===== src/rtl/ddr_cmd_issuer_if.sv =====
// Request handshake and DDR4 command pins shared by ddr_cmd_issuer and its requester.
// The master modport is the requester side; the slave modport is the issuer side.
interface ddr_cmd_issuer_if #(
    parameter int ADDRWIDTH  = 17,
    parameter int BGWIDTH    = 2,
    parameter int BAWIDTH    = 2,
    parameter int CADDRWIDTH = 10
);
    logic                  req_valid;
    logic                  req_ready;
    logic                  req_we;
    logic [BGWIDTH-1:0]    req_bg;
    logic [BAWIDTH-1:0]    req_ba;
    logic [ADDRWIDTH-1:0]  req_row;
    logic [CADDRWIDTH-1:0] req_col;
    logic                  cmd_done;
    logic                  cke;
    logic                  cs_n;
    logic                  act_n;
    logic [ADDRWIDTH-1:0]  A;
    logic [BAWIDTH-1:0]    ba;
    logic [BGWIDTH-1:0]    bg;

    modport master (
        output req_valid, req_we, req_bg, req_ba, req_row, req_col,
        input  req_ready, cmd_done, cke, cs_n, act_n, A, ba, bg
    );

    modport slave (
        input  req_valid, req_we, req_bg, req_ba, req_row, req_col,
        output req_ready, cmd_done, cke, cs_n, act_n, A, ba, bg
    );
endinterface


===== src/rtl/ddr_cmd_issuer.sv =====
// Single-request DDR4 command issuer: tracks open rows per bank, issues PRE/ACT/RD/WR
// with tRP/tRCD spacing and interleaves periodic all-bank refresh between requests.
module ddr_cmd_issuer #(
    parameter int ADDRWIDTH     = 17,
    parameter int BANKGROUPS    = 4,
    parameter int BANKSPERGROUP = 4,
    parameter int COLS          = 1024,
    parameter int TRCD          = 4,
    parameter int TRP           = 4,
    parameter int TREFI         = 64,
    parameter int TRFC          = 8,
    parameter int BGWIDTH       = $clog2(BANKGROUPS),
    parameter int BAWIDTH       = $clog2(BANKSPERGROUP),
    parameter int CADDRWIDTH    = $clog2(COLS)
) (
    input logic             clk,
    input logic             rst,
    ddr_cmd_issuer_if.slave bus
);
    localparam int NBANKS  = BANKGROUPS * BANKSPERGROUP;
    localparam int BIDXW   = BGWIDTH + BAWIDTH;
    localparam int MAXWAIT = (TRCD > TRP) ? ((TRCD > TRFC) ? TRCD : TRFC)
                                          : ((TRP > TRFC) ? TRP : TRFC);
    localparam int WAITW   = $clog2(MAXWAIT + 1);
    localparam int REFW    = (TREFI > 1) ? $clog2(TREFI) : 1;

    localparam int A_RAS = 16;
    localparam int A_CAS = 15;
    localparam int A_WE  = 14;
    localparam int A_AP  = 10;

    localparam logic [3:0] ST_IDLE       = 4'd0;
    localparam logic [3:0] ST_PRE        = 4'd1;
    localparam logic [3:0] ST_PRE_WAIT   = 4'd2;
    localparam logic [3:0] ST_ACT        = 4'd3;
    localparam logic [3:0] ST_ACT_WAIT   = 4'd4;
    localparam logic [3:0] ST_RW         = 4'd5;
    localparam logic [3:0] ST_REFPA      = 4'd6;
    localparam logic [3:0] ST_REFPA_WAIT = 4'd7;
    localparam logic [3:0] ST_REF        = 4'd8;
    localparam logic [3:0] ST_REF_WAIT   = 4'd9;

    logic [3:0]            state_q, state_d;
    logic [WAITW-1:0]      waitCnt_q, waitCnt_d;
    logic [REFW-1:0]       refCnt_q;
    logic                  refPending_q;
    logic                  cke_q;

    logic                  reqWe_q, reqWe_d;
    logic [BGWIDTH-1:0]    reqBg_q, reqBg_d;
    logic [BAWIDTH-1:0]    reqBa_q, reqBa_d;
    logic [ADDRWIDTH-1:0]  reqRow_q, reqRow_d;
    logic [CADDRWIDTH-1:0] reqCol_q, reqCol_d;

    logic [NBANKS-1:0]     openValid_q;
    logic [ADDRWIDTH-1:0]  openRow_q [NBANKS];

    logic                  csN_q, csN_d;
    logic                  actN_q, actN_d;
    logic [ADDRWIDTH-1:0]  a_q, a_d;
    logic [BAWIDTH-1:0]    ba_q, ba_d;
    logic [BGWIDTH-1:0]    bg_q, bg_d;
    logic                  cmdDone_q, cmdDone_d;

    logic [BIDXW-1:0]      inIdx;
    logic [BIDXW-1:0]      curIdx;
    logic                  reqReady;
    logic                  accept;
    logic                  refWrap;

    assign inIdx    = {bus.req_bg, bus.req_ba};
    assign curIdx   = {reqBg_d, reqBa_d};
    assign reqReady = (state_q == ST_IDLE) && !refPending_q && cke_q;
    assign accept   = reqReady && bus.req_valid;
    assign refWrap  = (refCnt_q == REFW'(TREFI - 1));

    always_comb begin
        state_d   = state_q;
        waitCnt_d = waitCnt_q;
        reqWe_d   = reqWe_q;
        reqBg_d   = reqBg_q;
        reqBa_d   = reqBa_q;
        reqRow_d  = reqRow_q;
        reqCol_d  = reqCol_q;
        case (state_q)
            ST_IDLE: begin
                if (cke_q && refPending_q) begin
                    if (|openValid_q) begin
                        state_d   = ST_REFPA;
                        waitCnt_d = WAITW'(TRP - 1);
                    end else begin
                        state_d   = ST_REF;
                        waitCnt_d = WAITW'(TRFC - 1);
                    end
                end else if (accept) begin
                    reqWe_d  = bus.req_we;
                    reqBg_d  = bus.req_bg;
                    reqBa_d  = bus.req_ba;
                    reqRow_d = bus.req_row;
                    reqCol_d = bus.req_col;
                    if (openValid_q[inIdx] && (openRow_q[inIdx] == bus.req_row)) begin
                        state_d = ST_RW;
                    end else if (openValid_q[inIdx]) begin
                        state_d   = ST_PRE;
                        waitCnt_d = WAITW'(TRP - 1);
                    end else begin
                        state_d   = ST_ACT;
                        waitCnt_d = WAITW'(TRCD - 1);
                    end
                end
            end
            // Each command state counts the remaining gap; zero means the next command follows.
            ST_PRE, ST_PRE_WAIT: begin
                if (waitCnt_q == '0) begin
                    state_d   = ST_ACT;
                    waitCnt_d = WAITW'(TRCD - 1);
                end else begin
                    state_d   = ST_PRE_WAIT;
                    waitCnt_d = waitCnt_q - WAITW'(1);
                end
            end
            ST_ACT, ST_ACT_WAIT: begin
                if (waitCnt_q == '0) begin
                    state_d = ST_RW;
                end else begin
                    state_d   = ST_ACT_WAIT;
                    waitCnt_d = waitCnt_q - WAITW'(1);
                end
            end
            ST_RW: begin
                state_d = ST_IDLE;
            end
            ST_REFPA, ST_REFPA_WAIT: begin
                if (waitCnt_q == '0) begin
                    state_d   = ST_REF;
                    waitCnt_d = WAITW'(TRFC - 1);
                end else begin
                    state_d   = ST_REFPA_WAIT;
                    waitCnt_d = waitCnt_q - WAITW'(1);
                end
            end
            ST_REF, ST_REF_WAIT: begin
                if (waitCnt_q == '0) begin
                    state_d = ST_IDLE;
                end else begin
                    state_d   = ST_REF_WAIT;
                    waitCnt_d = waitCnt_q - WAITW'(1);
                end
            end
            default: begin
                state_d = ST_IDLE;
            end
        endcase
    end

    // Pins are decoded from the next state so each command is registered on entry to its state.
    always_comb begin
        csN_d     = 1'b1;
        actN_d    = 1'b1;
        a_d       = '0;
        ba_d      = '0;
        bg_d      = '0;
        cmdDone_d = (state_d == ST_RW);
        case (state_d)
            ST_ACT: begin
                csN_d  = 1'b0;
                actN_d = 1'b0;
                a_d    = reqRow_d;
                ba_d   = reqBa_d;
                bg_d   = reqBg_d;
            end
            ST_RW: begin
                csN_d                 = 1'b0;
                a_d[A_RAS]            = 1'b1;
                a_d[A_WE]             = ~reqWe_d;
                a_d[CADDRWIDTH-1:0]   = reqCol_d;
                ba_d                  = reqBa_d;
                bg_d                  = reqBg_d;
            end
            ST_PRE: begin
                csN_d      = 1'b0;
                a_d[A_CAS] = 1'b1;
                ba_d       = reqBa_d;
                bg_d       = reqBg_d;
            end
            ST_REFPA: begin
                csN_d      = 1'b0;
                a_d[A_CAS] = 1'b1;
                a_d[A_AP]  = 1'b1;
            end
            ST_REF: begin
                csN_d     = 1'b0;
                a_d[A_WE] = 1'b1;
            end
            default: begin
            end
        endcase
    end

    always_ff @(posedge clk or posedge rst) begin
        if (rst) begin
            state_q      <= ST_IDLE;
            waitCnt_q    <= '0;
            refCnt_q     <= '0;
            refPending_q <= 1'b0;
            cke_q        <= 1'b0;
            reqWe_q      <= 1'b0;
            reqBg_q      <= '0;
            reqBa_q      <= '0;
            reqRow_q     <= '0;
            reqCol_q     <= '0;
            openValid_q  <= '0;
            for (int i = 0; i < NBANKS; i++) begin
                openRow_q[i] <= '0;
            end
            csN_q        <= 1'b1;
            actN_q       <= 1'b1;
            a_q          <= '0;
            ba_q         <= '0;
            bg_q         <= '0;
            cmdDone_q    <= 1'b0;
        end else begin
            state_q      <= state_d;
            waitCnt_q    <= waitCnt_d;
            refCnt_q     <= refWrap ? '0 : refCnt_q + REFW'(1);
            refPending_q <= refWrap | (refPending_q & (state_d != ST_REF));
            cke_q        <= 1'b1;
            reqWe_q      <= reqWe_d;
            reqBg_q      <= reqBg_d;
            reqBa_q      <= reqBa_d;
            reqRow_q     <= reqRow_d;
            reqCol_q     <= reqCol_d;
            if (state_d == ST_REFPA) begin
                openValid_q <= '0;
            end else if (state_d == ST_PRE) begin
                openValid_q[curIdx] <= 1'b0;
            end else if (state_d == ST_ACT) begin
                openValid_q[curIdx] <= 1'b1;
                openRow_q[curIdx]   <= reqRow_d;
            end
            csN_q        <= csN_d;
            actN_q       <= actN_d;
            a_q          <= a_d;
            ba_q         <= ba_d;
            bg_q         <= bg_d;
            cmdDone_q    <= cmdDone_d;
        end
    end

    assign bus.req_ready = reqReady;
    assign bus.cmd_done  = cmdDone_q;
    assign bus.cke       = cke_q;
    assign bus.cs_n      = csN_q;
    assign bus.act_n     = actN_q;
    assign bus.A         = a_q;
    assign bus.ba        = ba_q;
    assign bus.bg        = bg_q;
endmodule

===== src/flat_wrapper.sv =====
// flat-port wrapper written by rule: the top's interface ports become plain ports
module ddr_cmd_issuer_flat 
#(
    parameter int ADDRWIDTH     = 17,
    parameter int BANKGROUPS    = 4,
    parameter int BANKSPERGROUP = 4,
    parameter int COLS          = 1024,
    parameter int TRCD          = 4,
    parameter int TRP           = 4,
    parameter int TREFI         = 64,
    parameter int TRFC          = 8,
    parameter int BGWIDTH       = $clog2(BANKGROUPS),
    parameter int BAWIDTH       = $clog2(BANKSPERGROUP),
    parameter int CADDRWIDTH    = $clog2(COLS)
)
  (clk, rst, bus_req_valid, bus_req_we, bus_req_bg, bus_req_ba, bus_req_row, bus_req_col, bus_req_ready, bus_cmd_done, bus_cke, bus_cs_n, bus_act_n, bus_A, bus_ba, bus_bg);
  ddr_cmd_issuer_if #(.ADDRWIDTH(ADDRWIDTH), .BGWIDTH(BGWIDTH), .BAWIDTH(BAWIDTH), .CADDRWIDTH(CADDRWIDTH)) bus_i ();
  input logic clk;
  input logic rst;
  input wire logic [$bits(bus_i.req_valid)-1:0] bus_req_valid;
  input wire logic [$bits(bus_i.req_we)-1:0] bus_req_we;
  input wire logic [$bits(bus_i.req_bg)-1:0] bus_req_bg;
  input wire logic [$bits(bus_i.req_ba)-1:0] bus_req_ba;
  input wire logic [$bits(bus_i.req_row)-1:0] bus_req_row;
  input wire logic [$bits(bus_i.req_col)-1:0] bus_req_col;
  output wire logic [$bits(bus_i.req_ready)-1:0] bus_req_ready;
  output wire logic [$bits(bus_i.cmd_done)-1:0] bus_cmd_done;
  output wire logic [$bits(bus_i.cke)-1:0] bus_cke;
  output wire logic [$bits(bus_i.cs_n)-1:0] bus_cs_n;
  output wire logic [$bits(bus_i.act_n)-1:0] bus_act_n;
  output wire logic [$bits(bus_i.A)-1:0] bus_A;
  output wire logic [$bits(bus_i.ba)-1:0] bus_ba;
  output wire logic [$bits(bus_i.bg)-1:0] bus_bg;
  assign bus_i.req_valid = bus_req_valid;
  assign bus_i.req_we = bus_req_we;
  assign bus_i.req_bg = bus_req_bg;
  assign bus_i.req_ba = bus_req_ba;
  assign bus_i.req_row = bus_req_row;
  assign bus_i.req_col = bus_req_col;
  assign bus_req_ready = bus_i.req_ready;
  assign bus_cmd_done = bus_i.cmd_done;
  assign bus_cke = bus_i.cke;
  assign bus_cs_n = bus_i.cs_n;
  assign bus_act_n = bus_i.act_n;
  assign bus_A = bus_i.A;
  assign bus_ba = bus_i.ba;
  assign bus_bg = bus_i.bg;
  ddr_cmd_issuer #(.ADDRWIDTH(ADDRWIDTH), .BANKGROUPS(BANKGROUPS), .BANKSPERGROUP(BANKSPERGROUP), .COLS(COLS), .TRCD(TRCD), .TRP(TRP), .TREFI(TREFI), .TRFC(TRFC), .BGWIDTH(BGWIDTH), .BAWIDTH(BAWIDTH), .CADDRWIDTH(CADDRWIDTH)) u_core (.clk(clk), .rst(rst), .bus(bus_i));
endmodule

===== config.mk =====
export PLATFORM = asap7
export DESIGN_NAME = ddr_cmd_issuer_flat
export DESIGN_NICKNAME = d
export VERILOG_FILES = /design/src/rtl/ddr_cmd_issuer_if.sv /design/src/rtl/ddr_cmd_issuer.sv /design/src/flat_wrapper.sv
export SDC_FILE = /design/constraint.sdc
export NUM_CORES = 1
export LEC_CHECK = 0
export BUFFER_PORTS_ARGS = -buffer_cell BUFx2_ASAP7_75t_R
export CORE_UTILIZATION = 39
export CORNER = BC
export CTS_CLUSTER_DIAMETER = 50
export DETAILED_ROUTE_END_ITERATION = 10
export PLACE_DENSITY_LB_ADDON = 0.1
export SLEW_MARGIN = 15
export SYNTH_ARGS = -nofsm -noshare
export SYNTH_HDL_FRONTEND = slang
export SYNTH_SLANG_ARGS = --single-unit

===== constraint.sdc =====
# times in ps, capacitances in fF
create_clock -name clk -period 2200 [get_ports clk]
set_clock_uncertainty 15 [all_clocks]
set_input_delay 330 -clock clk [delete_from_list [all_inputs] [get_ports clk]]
set_output_delay 330 -clock clk [all_outputs]
set_load 10 [all_outputs]

===== asap7_excerpts/config.mk =====
# Some lines of asap7/config.mk
# A value set with ?= is a default, which the design's own settings replace.
export DONT_USE_CELLS          = *x1p*_ASAP7* *xp*_ASAP7*
export DONT_USE_CELLS          += SDF* ICG*
export MIN_ROUTING_LAYER       ?= M2
export MIN_CLK_ROUTING_LAYER   ?= M4
export MAX_ROUTING_LAYER       ?= M7

===== asap7_excerpts/tech.lef =====
# Some lines of asap7/lef/asap7_tech_1x_201209.lef
LAYER M1
  TYPE ROUTING ;
  DIRECTION VERTICAL ;
  PITCH 0.036 ;
  WIDTH 0.018 ;
END M1
LAYER M2
  TYPE ROUTING ;
  DIRECTION HORIZONTAL ;
  WIDTH 0.018 ;
  PITCH 0.045 0.036 ;
END M2
LAYER M3
  TYPE ROUTING ;
  DIRECTION VERTICAL ;
  PITCH 0.036 ;
  WIDTH 0.018 ;
END M3
LAYER M4
  TYPE ROUTING ;
  DIRECTION HORIZONTAL ;
  PITCH 0.048 ;
  WIDTH 0.024 ;
END M4
LAYER M5
  TYPE ROUTING ;
  DIRECTION VERTICAL ;
  PITCH 0.048 ;
  WIDTH 0.024 ;
END M5
LAYER M6
  TYPE ROUTING ;
  DIRECTION HORIZONTAL ;
  PITCH 0.064 ;
  WIDTH 0.032 ;
END M6
LAYER M7
  TYPE ROUTING ;
  DIRECTION VERTICAL ;
  PITCH 0.064 ;
  WIDTH 0.032 ;
  TYPE ROUTING ;
  DIRECTION VERTICAL ;
END M7
# Some lines of asap7/lef/asap7sc7p5t_28_R_1x_220121a.lef
SITE asap7sc7p5t
  CLASS CORE ;
  SIZE 0.054 BY 0.270 ;
END asap7sc7p5t

===== asap7_excerpts/setRC.tcl =====
# Some lines of asap7/setRC.tcl
# kohm/um and fF/um, for estimates until the routed wires are extracted.
set_layer_rc -layer M2 -resistance 4.62311E-02 -capacitance 1.84542E-01
set_layer_rc -layer M3 -resistance 3.63251E-02 -capacitance 1.53955E-01
set_layer_rc -layer M4 -resistance 2.03083E-02 -capacitance 1.89434E-01
set_layer_rc -layer M5 -resistance 1.93005E-02 -capacitance 1.71593E-01
set_layer_rc -layer M6 -resistance 1.18619E-02 -capacitance 1.76146E-01
set_layer_rc -layer M7 -resistance 1.25311E-02 -capacitance 1.47030E-01
set_wire_rc -signal -resistance 3.23151E-02 -capacitance 1.73323E-01
set_wire_rc -clock -resistance 5.13971E-02 -capacitance 1.44549E-01

===== asap7_excerpts/cells.lib =====
/* Parts of the Liberty data used for synthesis and timing (excerpt, values as in the source).
   Cells: for some kinds of gate, the type with the most instances after synthesis of the first run.
   It also covers part of the worst setup path after synthesis of the first run. Delay tables are
   given for some arcs of that path, cut to the rows and columns near its slews and loads. Further
   tables are examples, with their first few index points only. All files have the units and
   conditions of the first. Everything else is left out. */
/* asap7/lib/NLDM/asap7sc7p5t_AO_RVT_FF_nldm_211120.lib.gz */
library (asap7sc7p5t_AO_RVT_FF_nldm_211120) {
  delay_model : table_lookup;
  capacitive_load_unit (1,ff);
  leakage_power_unit : "1pW";
  time_unit : "1ps";
  voltage_unit : "1V";
  nom_temperature : 0;
  nom_voltage : 0.77;
  operating_conditions (PVT_0P77V_0C) {
    process : 1;
    temperature : 0;
    voltage : 0.77;
  }
  cell (AOI21x1_ASAP7_75t_R) {
    area : 0.11664;
    leakage_power () {
      value : 80.7926;
    }
    pin (Y) {
      direction : output;
      function : "(!A1 * !B) + (!A2 * !B)";
    }
    pin (A1) {
      direction : input;
      capacitance : 1.23979;
      rise_capacitance : 1.22328;
      fall_capacitance : 1.23979;
    }
    pin (A2) {
      direction : input;
      capacitance : 1.08977;
      rise_capacitance : 1.08884;
      fall_capacitance : 1.08977;
    }
    pin (B) {
      direction : input;
      capacitance : 1.24162;
      rise_capacitance : 1.24162;
      fall_capacitance : 1.23913;
    }
  }
}
/* asap7/lib/NLDM/asap7sc7p5t_INVBUF_RVT_FF_nldm_220122.lib.gz */
library (asap7sc7p5t_INVBUF_RVT_FF_nldm_211120) {
  lu_table_template (delay_template_7x7_x1) {
    variable_1 : input_net_transition;
    variable_2 : total_output_net_capacitance;
  }
  cell (BUFx2_ASAP7_75t_R) {
    area : 0.0729;
    leakage_power () {
      value : 86.9786;
    }
    pin (Y) {
      direction : output;
      function : "A";
    }
    pin (A) {
      direction : input;
      capacitance : 0.577042;
      rise_capacitance : 0.577042;
      fall_capacitance : 0.576706;
    }
  }
  cell (BUFx3_ASAP7_75t_R) {
    area : 0.08748;
    pin (Y) {
      direction : output;
      function : "A";
      timing () {
        related_pin : "A";
        timing_sense : positive_unate;
        timing_type : combinational;
        cell_fall (delay_template_7x7_x1) {
          index_1 ("5, 10");
          index_2 ("5.76, 11.52");
          values ( \
            "16.5021, 21.2998", \
            "18.1104, 22.91" \
          );
        }
      }
    }
    pin (A) {
      direction : input;
      capacitance : 0.693513;
      rise_capacitance : 0.693366;
      fall_capacitance : 0.693513;
    }
  }
  cell (INVx1_ASAP7_75t_R) {
    area : 0.04374;
    leakage_power () {
      value : 32.6162;
    }
    pin (Y) {
      direction : output;
      function : "!A";
      timing () {
        related_pin : "A";
        timing_sense : negative_unate;
        timing_type : combinational;
        cell_rise (delay_template_7x7_x1) {
          index_1 ("10, 20, 40");
          index_2 ("0.72, 1.44");
          values ( \
            "6.61307, 8.77241", \
            "8.68634, 11.5546", \
            "11.5826, 15.3862" \
          );
        }
      }
    }
    pin (A) {
      direction : input;
      capacitance : 0.683716;
      rise_capacitance : 0.683678;
      fall_capacitance : 0.683716;
    }
  }
}
/* asap7/lib/NLDM/asap7sc7p5t_OA_RVT_FF_nldm_211120.lib.gz */
library (asap7sc7p5t_OA_RVT_FF_nldm_211120) {
  lu_table_template (delay_template_7x7_x1) {
    variable_1 : input_net_transition;
    variable_2 : total_output_net_capacitance;
  }
  cell (OA31x2_ASAP7_75t_R) {
    area : 0.2187;
    pin (Y) {
      direction : output;
      function : "(A1 * B1) + (A2 * B1) + (A3 * B1)";
      timing () {
        related_pin : "A3";
        timing_sense : positive_unate;
        timing_type : combinational;
        cell_fall (delay_template_7x7_x1) {
          index_1 ("5, 10, 20");
          index_2 ("1.44, 2.88");
          values ( \
            "16.5854, 19.1138", \
            "17.837, 20.3607", \
            "20.5818, 23.0957" \
          );
        }
      }
    }
    pin (A1) {
      direction : input;
      capacitance : 0.976859;
      rise_capacitance : 0.958731;
      fall_capacitance : 0.976859;
    }
    pin (A2) {
      direction : input;
      capacitance : 0.981166;
      rise_capacitance : 0.965254;
      fall_capacitance : 0.981166;
    }
    pin (A3) {
      direction : input;
      capacitance : 1.15869;
      rise_capacitance : 1.15869;
      fall_capacitance : 1.1571;
    }
    pin (B1) {
      direction : input;
      capacitance : 0.556164;
      rise_capacitance : 0.556164;
      fall_capacitance : 0.54864;
    }
  }
}
/* asap7/lib/NLDM/asap7sc7p5t_SIMPLE_RVT_FF_nldm_211120.lib.gz */
library (asap7sc7p5t_SIMPLE_RVT_FF_nldm_250407) {
  lu_table_template (delay_template_7x7) {
    variable_1 : input_net_transition;
    variable_2 : total_output_net_capacitance;
  }
  cell (AND3x1_ASAP7_75t_R) {
    area : 0.08748;
    cell_leakage_power : 64.4823;
    leakage_power () {
      value : 64.4823;
    }
    pin (Y) {
      direction : output;
      function : "(A * B * C)";
    }
    pin (A) {
      direction : input;
      capacitance : 0.653322;
      rise_capacitance : 0.652422;
      fall_capacitance : 0.653322;
    }
    pin (B) {
      direction : input;
      capacitance : 0.612447;
      rise_capacitance : 0.612447;
      fall_capacitance : 0.601276;
    }
    pin (C) {
      direction : input;
      capacitance : 0.645417;
      rise_capacitance : 0.645417;
      fall_capacitance : 0.633478;
    }
  }
  cell (NAND2x2_ASAP7_75t_R) {
    area : 0.1458;
    pin (Y) {
      direction : output;
      function : "(!A) + (!B)";
      timing () {
        related_pin : "A";
        timing_sense : negative_unate;
        timing_type : combinational;
        cell_rise (delay_template_7x7) {
          index_1 ("10, 20");
          index_2 ("5.76, 11.52");
          values ( \
            "15.3199, 23.0438", \
            "18.7669, 26.515" \
          );
        }
      }
    }
    pin (A) {
      direction : input;
      capacitance : 2.09909;
      rise_capacitance : 2.09909;
      fall_capacitance : 2.03619;
    }
    pin (B) {
      direction : input;
      capacitance : 2.22176;
      rise_capacitance : 2.21795;
      fall_capacitance : 2.22176;
    }
  }
}
/* asap7/lib/NLDM/asap7sc7p5t_SEQ_RVT_FF_nldm_220123.lib */
library (asap7sc7p5t_SEQ_RVT_FF_nldm_220123) {
  power_lut_template (passive_power_template_7x1) {
    variable_1 : input_transition_time;
  }
  cell (DFFASRHQNx1_ASAP7_75t_R) {
    area : 0.37908;
    leakage_power () {
      value : 190.671;
    }
    pin (QN) {
      direction : output;
      function : "IQN";
    }
    pin (CLK) {
      direction : input;
      capacitance : 0.503152;
      rise_capacitance : 0.503152;
      fall_capacitance : 0.502958;
      internal_power () {
        when : "(!D * !RESETN * !SETN * !QN)";
        rise_power (passive_power_template_7x1) {
          index_1 ("5, 10");
          values ( \
            "0.3345, 0.32966" \
          );
        }
      }
    }
    pin (D) {
      direction : input;
      capacitance : 0.623429;
      rise_capacitance : 0.623429;
      fall_capacitance : 0.620511;
    }
    pin (RESETN) {
      direction : input;
      capacitance : 0.802909;
      rise_capacitance : 0.802909;
      fall_capacitance : 0.800303;
    }
    pin (SETN) {
      direction : input;
      capacitance : 1.16446;
      rise_capacitance : 1.16211;
      fall_capacitance : 1.16446;
    }
    ff (IQN,IQNN) {
      clear : "!SETN";
      clocked_on : "CLK";
      next_state : "!D";
      preset : "!RESETN";
    }
  }
}

Use of the excerpt's cells after synthesis of the first run
cells by type
  cell type                      count  area (um^2)
  DFFASRHQNx1                    360    136.469
  AND3x1                         236    20.645
  AOI21x1                        210    24.494
  INVx1                          163    7.130
  BUFx2                          132    9.623
  NAND2x2                        15     2.187
  BUFx3                          15     1.312
  OA31x2                         4      0.875
  types not in the excerpt (35)  844    89.361
  total                          1979   292.096

Slew, load and delay along the worst setup path after synthesis of the first run
Ideal clock, no wire load.

launch
  kind = input-to-reg
  input arrival = 330.0 ps

arcs
  cell type  arc      edges         slew at the input (ps)  fanout  load (fF)  cell delay (ps)
  BUFx3      A -> Y   fall -> fall  0.0                     10      6.25       15.3
  INVx1      A -> Y   fall -> rise  13.5                    2       1.14       8.8
  BUFx2      A -> Y   rise -> rise  10.7                    10      6.83       22.4
  NAND2x1    A -> Y   rise -> fall  23.1                    6       3.72       15.1
  OA33x2     B3 -> Y  fall -> fall  22.8                    2       1.09       28.8
  AO33x2     A2 -> Y  fall -> fall  11.1                    1       1.00       29.5
  AO31x2     B -> Y   fall -> fall  10.1                    1       0.52       14.6
  OR5x1      C -> Y   fall -> fall  4.8                     2       1.28       32.1
  OR4x1      D -> Y   fall -> fall  14.4                    1       1.16       28.7
  OA31x2     A3 -> Y  fall -> fall  12.7                    2       1.84       19.3
  OA21x2     A1 -> Y  fall -> fall  10.7                    1       1.33       18.0
  BUFx6f     A -> Y   fall -> fall  7.9                     8       10.41      16.5
  BUFx12f    A -> Y   fall -> fall  12.2                    10      20.55      18.6
  NAND2x2    A -> Y   fall -> rise  13.9                    9       6.52       17.7
  BUFx6f     A -> Y   rise -> rise  25.4                    10      9.86       20.1
  OA21x2     A2 -> Y  rise -> rise  13.7                    1       0.62       16.2

end of the path
  arrival = 651.6 ps
  data required time = 2170.3 ps
  setup slack = 1518.7 ps

==> flow_metrics.py, run 1 <==
metrics = {
    "cells_and_area": {
        "final_cell_mix": "361 x TIEHIx1, 360 x DFFASRHQNx1, 236 x AND3x1",
        "multi_input_area_um2": 134,
        "nNetsFinal": 2303,
        "fillers": 3745,
        "antenna_cells": 0,
        "final_common_cell": "TIEHIx1",
        "area_delta_synth_final_pct": 8.28,
        "seqCellArea_um2": 136,
        "post_route_cells_drive_above_1_share_pct": 20.5,
    },
    "clocking": {
        "cts_hold_buf": 0,
        "clk_latency_ps": 78,
        "htree_num_levels": 1,
        "clockBufferDepth": 3,
        "postCtsSetupBuffers": 0,
        "cts_root_buf": "BUFx8",
        "cts_buffers": 21,
        "cts_tree": "built",
        "cts-resized-gates": 0,
        "path_clk_slew_ps": 13,
        "cts_sinks": 360,
    },
    "worst_setup_path": {
        "cp_max_fo": 81,
        "cpPeakStageDelay_ps": 67,
        "cp_top_family": "buffers and inverters",
        "crit_type": "in2reg",
        "crit_chain": "BUFx4 -> INVx2 -> BUFx3 -> AOI211x1 -> OA33x2 -> AO33x2 -> AO31x2 -> OR5x1 -> OR4x1 -> OA31x2 -> OA21x2 -> BUFx6f -> BUFx16f -> AND3x1 -> AOI21x1",
        "end_kind": "flop",
        "critPathRequiredTime_ps": 2237,
        "cp_num_buf_inv": 5,
        "crit_path_top_delay_cell": "INVx2",
        "worst_ep_arrival_time_ps": 1001,
        "cp-start-kind": "primary input",
    },
    "power_and_ir_drop": {
        "swShare_pct": 42.5,
        "pwr-share-clk_pct": 17.7,
        "p_comb_share_pct": 44.9,
        "finalPower_mw": 1.08,
        "leakage_nw": 168,
        "intPower_mw": 0.621,
        "power.density_nw_per_um2": 3410,
        "power_frac_seq_pct": 37.4,
        "ir_drop_uv": 1600,
        "switching_power_mw": 0.458,
    },
    "synth": {
        "avgSynthCellArea_um2": 0.148,
        "ys_seq_area_share_pct": 46.7,
        "ys_warn_count": 1,
        "synthFlopType": "DFFASRHQNx1",
        "ys_seq_elements": 360,
        "ys_types": 43,
        "syn_inst": 1979,
        "synth-async-reset-ratio_pct": 100,
        "syn_area_um2": 292,
    },
    "die": {
        "dieHeight_um": 29.4,
        "start_util_pct": 39.2,
        "core-area_um2": 745,
        "die_w_um": 29.4,
        "dieArea_um2": 862,
        "rows": 101,
        "ios": 61,
    },
    "drt": {
        "drt_pass1_iterations": 4,
        "wl_m3_mm": 4.28,
        "route.m4.wl_um": 795,
        "drt_iter0_drc": 495,
        "vias": 21200,
        "drc": 0,
        "routedLengthm2_mm": 3.27,
        "viasPerCell": 8.39,
        "ant_nets": 0,
        "routed_wl_mm": 8.48,
        "wl_per_cell_um": 3.35,
    },
    "global_route": {
        "grt_pass1_vias": 18100,
        "grt_max_degree": 144,
        "grt_pass1_wl_mm": 12.0,
        "grt_usage_pct": 11.5,
        "overflow": 0,
    },
    "timing": {
        "finalMaxSlewViolations": 0,
        "setup-tns-final_ps": 0,
        "tightest_slew_ps": 193,
        "slew_headroom_pct": 39.8,
        "hold_viol": 0,
        "period_share_pct": 43.8,
        "setup_viol": 0,
        "max_freq_mhz": 1040,
        "rsz0062_at_grt": "false",
        "min_period_ps": 963,
    },
    "status": {
        "status": "completed",
    },
    "flow_run": {
        "maxCapViolations": 0,
    },
    "placed_design": {
        "dp_hpwl_mm": 5.30,
        "port_buffers": 60,
        "gp_congestion": 0.573,
    },
    "hold_path": {
        "hp-class": "reg2reg",
    },
}
==> logic make-up (layout without fill, tap and decap cells) <==
group	after synthesis	count (layout)	synth area share [%]
flops	360	360	46.7
fa+ha+maj	1	1	0.0449
compound gates	713	713	27.6
xor+xnor	23	23	1.26
simple gates	545	545	17.0
other cells	1	361	0.0150
buf+inv	336	277	7.36
==> registers in the layout (all words and copies together) (netlist names) <==
name                 count
u_core.bus.ba            2
u_core.reqRow_q         17
u_core.refCnt_q          6
u_core.state_q           4
u_core.bus.act_n         1
u_core.refPending_q      1
u_core.reqBa_q           2
u_core.bus.A            17
u_core.openValid_q      16
u_core.waitCnt_q         4
u_core.reqBg_q           2
u_core.bus.bg            2
u_core.openRow_q       272
u_core.bus.cmd_done      1
u_core.bus.cs_n          1
u_core.bus.cke           1
u_core.reqWe_q           1
u_core.reqCol_q         10
==> worst reg2reg max path, stage delays in order (launching register included) <==
cell,delay (ps)
DFFASRHQNx1,70
AND4x1,42
AND3x1,56
AND2x2,64
AO221x1,44
NAND2x1,12
NAND2x1,18
OA21x2,58
BUFx6f,43
BUFx16f,57
AND3x1,86
AOI21x1,8
==> cell type report <==
type	instances	area share (%)
multi-input combinational	1282	42.4
clock inverter	5	0.157
tie	361	4.99
inverter	167	2.34
tap	253	2.33
clock buffer	30	2.45
timing repair buffer	75	2.19
sequential	360	43.1
==> worst paths after layout <==
kind                                      from               endpoint  slack [ps]  cells after the start
max in group asynchronous                  rst       u_core.bus.act_n        1689                      4
setup reg to reg             u_core.state_q[2]  u_core.openRow_q[153]        1614                     11
hold reg to reg            u_core.openRow_q[4]    u_core.openRow_q[4]          24                      1
setup / recovery                 bus_req_ba[0]  u_core.openRow_q[153]        1237                     15
min in group asynchronous                  rst  u_core.openRow_q[172]         254                      2
hold / removal             u_core.openRow_q[4]    u_core.openRow_q[4]          24                      1
==> metal layers <==
| layer | vias up | part of all wire [%] | global-route usage, % |
|---|---|---|---|
| M7 | - | 0 | 0 |
| M6 | 0 | 0 | 0 |
| M5 | 0 | 1.5 | 1.16 |
| M4 | 110 | 9.4 | 2.26 |
| M3 | 1405 | 50 | 24.0 |
| M2 | 12600 | 39 | 28.5 |
| M1 | 7096 | - | - |
==> per-stage QoR <==
| step | util, % | cell area, um2 | setup slack, ps | hold WS, ps | std cells |
|---|---|---|---|---|---|
| 2_1_floorplan | - | 308 | 926 | 22.2 | 2339 |
| 3_3_place_gp | 41.2 | 307 | 1165 | 23.4 | 2494 |
| 3_5_place_dp | 41.2 | 307 | 1155 | 23.8 | 2494 |
| 4_1_cts | 42.3 | 315 | 1227 | 24.0 | 2529 |
| 5_1_grt | 42.4 | 316 | 1221 | 24.7 | 2533 |
| 6_report | 42.4 | 316 | 1237 | 23.9 | 2533 |
==> power by group through the flow <==
stage | sequential, mW | combinational, mW | clock [mW]
after floorplan | 0.411 | 0.433 | 0
after global placement | 0.409 | 0.471 | 0
after detailed placement | 0.410 | 0.472 | 0
after CTS | 0.404 | 0.473 | 0.193
after global routing | 0.408 | 0.504 | 0.200
final | 0.403 | 0.485 | 0.191
==> synth_stat cells (5+ instances only) <==
master	n	share of area [%]
AND2x2	81	2.4
AND3x1	236	7.1
AND4x1	9	0.31
AO211x2	17	1.4
AO21x1	202	6.0
AO221x1	6	0.30
AO22x1	10	0.45
AO32x1	13	0.52
AO33x2	5	0.25
AOI211x1	18	1.1
AOI21x1	210	8.4
AOI22x1	7	0.35
BUFx2	132	3.3
BUFx3	15	0.45
BUFx6f	17	0.85
DFFASRHQNx1	360	47
INVx1	163	2.4
NAND2x1	103	3.1
NAND2x2	15	0.75
NOR2x1	46	1.4
OA211x2	81	3.2
OA21x2	100	3.5
OA33x2	11	0.55
OAI21x1	23	0.92
OR2x2	11	0.33
OR3x1	18	0.54
OR4x1	13	0.45
XNOR2x2	10	0.55
XOR2x2	13	0.71
Power figures use the tool's default switching activity.
==> run 2, diff against run 1 <==
- clock period: 2200 -> 810 ps (I/O delays scaled with it)
==> flow_metrics.py, run 2 (synthesis gave the netlist of run 1 again) <==
metrics = {
    "clocking": {
        "cts_buffers": 22,
        "path_clk_slew_ps": 13,
        "cts_hold_buf": 0,
        "cts_tree": "built",
        "cts_root_buf": "BUFx8",
        "postCtsSetupBuffers": 0,
        "clockBufferDepth": 3,
        "htree_num_levels": 1,
        "cts_sinks": 360,
        "cts-resized-gates": 0,
        "clk_latency_ps": 74,
    },
    "worst_setup_path": {
        "crit_type": "in2reg",
        "worst_ep_arrival_time_ps": 734,
        "end_kind": "flop",
        "cp_max_fo": 82,
        "cp-start-kind": "primary input",
        "critPathRequiredTime_ps": 854,
    },
    "power_and_ir_drop": {
        "leakage_nw": 170,
        "ir_drop_uv": 5570,
        "power.density_nw_per_um2": 9320,
    },
    "cells_and_area": {
        "nNetsFinal": 2316,
        "largest_register_ffs": 272,
        "final_cell_mix": "361 x TIEHIx1, 360 x DFFASRHQNx1, 236 x AND3x1",
        "fillers": 3676,
        "final_cells": 2550,
        "multi_input_area_um2": 134,
        "post_route_cells_drive_above_1_share_pct": 21.1,
        "fin_area_um2": 319,
        "regMostFlops": "u_core.openRow_q",
        "area_delta_synth_final_pct": 9.09,
        "final_common_cell": "TIEHIx1",
        "seqCellArea_um2": 136,
        "antenna_cells": 0,
    },
    "timing": {
        "min_period_ps": 690,
        "max_freq_mhz": 1450,
        "tightest_slew_ps": 252,
        "slew_headroom_pct": 21.2,
        "setup_viol": 0,
        "finalMaxSlewViolations": 0,
        "rsz0062_at_grt": "false",
        "holdWs_ps": 23.8,
        "hold_viol": 0,
        "setup_ws_ps": 120,
        "period_share_pct": 85.2,
        "setup-tns-final_ps": 0,
    },
    "die": {
        "start_util_pct": 39.2,
        "rows": 101,
        "dieHeight_um": 29.4,
        "ios": 61,
        "die_w_um": 29.4,
        "dieArea_um2": 862,
        "core-area_um2": 745,
    },
    "placed_design": {
        "port_buffers": 60,
        "dpl_cell_area_um2": 308,
        "place_inst": 2506,
        "dp_hpwl_mm": 5.41,
        "gp_congestion": 0.576,
        "dp_slack_ps": 108,
    },
    "drt": {
        "drt_iter0_drc": 583,
        "viasPerCell": 8.44,
        "drc": 0,
        "routed_wl_mm": 8.64,
        "vias": 21500,
        "ant_nets": 0,
        "drt_pass1_iterations": 4,
        "wl_per_cell_um": 3.39,
    },
    "global_route": {
        "grt_pass1_vias": 18000,
        "overflow": 0,
        "grt_usage_pct": 11.7,
        "grt_max_degree": 111,
        "grt_pass1_wl_mm": 12.2,
    },
    "status": {
        "status": "completed",
    },
    "flow_run": {
        "maxCapViolations": 0,
    },
    "hold_path": {
        "hp-class": "reg2reg",
    },
}
run 2: changes by cell type in the layout (fill, tap and decap cells not counted), sizes merged:
cell,before,now
BUF,105,122
run 2: path summary, 6_finish.rpt:
| check | start | to | slack (ps) | depth (start not counted) |
|---|---|---|---|---|
| max | bus_req_ba[1] | u_core.openValid_q[9] | 120 | 15 |
| min | u_core.openRow_q[20] | u_core.openRow_q[20] | 24 | 1 |
| max reg2reg | u_core.state_q[2] | u_core.openValid_q[9] | 160 | 10 |
| min reg2reg | u_core.openRow_q[20] | u_core.openRow_q[20] | 24 | 1 |
| max in group asynchronous | rst | u_core.openRow_q[120] | 595 | 4 |
| min in group asynchronous | rst | u_core.openRow_q[155] | 40 | 2 |
run 2: cell type report:
class,instances,area share [%]
clock buffer,35,2.80
clock inverter,5,0.128
inverter,167,2.33
multi-input combinational,1282,42.1
sequential,360,42.8
tap,253,2.32
tie,361,4.96
timing repair buffer,87,2.56
run 2: routing by layer:
layer,up-vias,global-route usage [%],wire (um)
M7,-,0,0
M6,0,0,0
M5,2,1.33,139
M4,112,1.80,793
M3,1515,23.8,4230
M2,12800,30.4,3480
M1,7126,-,-
run 2: stage by stage:
| stage | util [%] | total power, mW |
|---|---|---|
| 6_report | 42.8 | 2.97 |
| 5_1_grt | 42.8 | 3.05 |
| 4_1_cts | 42.6 | 2.95 |
| 3_5_place_dp | 41.3 | 2.40 |
| 3_3_place_gp | 41.3 | 2.39 |
| 2_1_floorplan | - | 2.28 |
run 2: critical path: stages:
cell     delay [ps]
BUFx2            42
INVx2            38
BUFx3            40
OA211x2          45
OA33x2           31
AND3x1           17
AO211x2          17
OR5x1            40
OR4x1            31
OA31x2           21
OA21x2           47
BUFx6f           30
BUFx16f          27
NAND2x2          82
OAI21x1          17
run 2: power breakdown:
group,switching [mW],internal (mW)
clock,0.252,0.310
sequential,0.148,0.948
combinational,0.843,0.467
==> run 3, diff against run 2 <==
- CORE_UTILIZATION: 39 -> 40
==> flow_metrics.py, run 3 (synthesis gave the netlist of run 1 again) <==
metrics = {
    "status": {
        "status": "completed",
    },
    "cells_and_area": {
        "seqCellArea_um2": 136,
        "area_delta_synth_final_pct": 8.39,
        "nNetsFinal": 2320,
        "multi_input_area_um2": 134,
        "final_common_cell": "TIEHIx1",
        "post_route_cells_drive_above_1_share_pct": 21.1,
        "final_cell_mix": "361 x TIEHIx1, 360 x DFFASRHQNx1, 236 x AND3x1",
        "fin_util_pct": 44.0,
        "fillers": 3613,
        "largest_register_ffs": 272,
        "regMostFlops": "u_core.openRow_q",
        "antenna_cells": 0,
    },
    "die": {
        "dieArea_um2": 842,
        "rows": 99,
        "start_util_pct": 40.6,
        "dieHeight_um": 29.0,
        "core-area_um2": 720,
        "die_w_um": 29.0,
        "ios": 61,
    },
    "drt": {
        "drt_pass1_iterations": 4,
        "drc": 0,
        "wl_per_cell_um": 3.37,
        "drt_iter0_drc": 529,
        "viasPerCell": 8.50,
        "routed_wl_mm": 8.58,
        "vias": 21700,
        "ant_nets": 0,
    },
    "clocking": {
        "path_clk_slew_ps": 13,
        "clk_latency_ps": 73,
        "cts-resized-gates": 0,
        "cts_buffers": 21,
        "postCtsSetupBuffers": 0,
        "cts_sinks": 360,
        "cts_tree": "built",
        "cts_hold_buf": 0,
        "clockBufferDepth": 3,
        "cts_root_buf": "BUFx8",
        "htree_num_levels": 1,
    },
    "placed_design": {
        "dp_hpwl_mm": 5.44,
        "dp_slack_ps": 128,
        "gp_congestion": 0.599,
        "port_buffers": 60,
    },
    "flow_run": {
        "maxCapViolations": 0,
    },
    "worst_setup_path": {
        "cpPeakStageDelay_ps": 105,
        "cp_max_fo": 43,
        "reg2regPathDepth": 8,
        "crit_chain": "BUFx4 -> INVx2 -> AOI211x1 -> OA33x2 -> AO33x2 -> AO31x2 -> OR5x1 -> OR4x1 -> OA31x2 -> OA21x2 -> NAND2x1 -> OA21x2",
        "reg2reg_to": "u_core.openRow_q[146]",
        "r2r-start": "u_core.state_q[2]",
        "worst_ep_arrival_time_ps": 673,
        "crit_top_cell": "OA21x2",
        "critPathRequiredTime_ps": 847,
        "crit_path_top_delay_cell": "NAND2x1",
        "cp_top_family": "compound AO/OA/AOI/OAI gates",
        "cp_num_buf_inv": 2,
        "end_kind": "flop",
        "regToRegSetupSlack_ps": 235,
        "cp-start-kind": "primary input",
        "crit_type": "in2reg",
    },
    "timing": {
        "finalMaxSlewViolations": 0,
        "hold_viol": 0,
        "setup-tns-final_ps": 0,
        "min_period_ps": 636,
        "max_freq_mhz": 1570,
        "setup_viol": 0,
        "rsz0062_at_grt": "false",
        "period_share_pct": 78.5,
        "tightest_slew_ps": 219,
        "setup_ws_ps": 174,
        "slew_headroom_pct": 31.6,
    },
    "global_route": {
        "grt_pass1_wl_mm": 12.1,
        "grt_usage_pct": 11.9,
        "grt_max_degree": 98,
        "grt_pass1_vias": 17900,
        "overflow": 0,
    },
    "power_and_ir_drop": {
        "leakage_nw": 168,
        "power.density_nw_per_um2": 9180,
        "ir_drop_uv": 4680,
    },
    "hold_path": {
        "min_from": "u_core.refCnt_q[0]",
        "hp-class": "reg2reg",
        "hold_end": "u_core.refCnt_q[0]",
        "min_path_cells": 0,
    },
}
[run 3: worst max path at each step]
stage / from / end / slack, ps / cells after the start
after floorplan: rst / u_core.bus.act_n / 204 / 1
after global placement: bus_req_ba[0] / u_core.openRow_q[90] / 132 / 12
after detailed placement: bus_req_ba[0] / u_core.openRow_q[90] / 128 / 12
after CTS: bus_req_ba[0] / u_core.openRow_q[87] / 201 / 12
after global routing: bus_req_ba[0] / u_core.openRow_q[90] / 177 / 12
final: bus_req_ba[0] / u_core.openRow_q[90] / 174 / 12
[run 3: power breakdown]
group          internal, mW  leakage [nW]  switching [mW]
sequential            0.948          43.0           0.153
combinational         0.465           118           0.843
clock                 0.251          7.38           0.246
total                  1.66           168            1.24
[run 3: per-stage QoR]
step,power [mW],area (um2),hold WS [ps],cells
detailed placement,2.41,309,23.7,2509
floorplan,2.28,308,22.2,2339
CTS,2.90,316,23.9,2545
global route,2.98,317,24.7,2546
finish,2.90,317,23.6,2546
global placement,2.41,309,23.8,2509
[run 3: per-layer routing]
metal  GRT usage (%)  routed length (um)
M2              30.2                3350
M7                 0                   0
M4              2.18                 833
M5              1.37                 156
M3              24.4                4240
M6                 0                   0
[run 3: layout make-up]
class,count,area share [%]
tie cells,361,4.99
flip-flops and latches,360,43.1
clock inverters,5,0.129
multi-input cells,1282,42.4
clock buffers,31,2.32
well taps,248,2.28
inverters,167,2.35
repair buffers,92,2.48
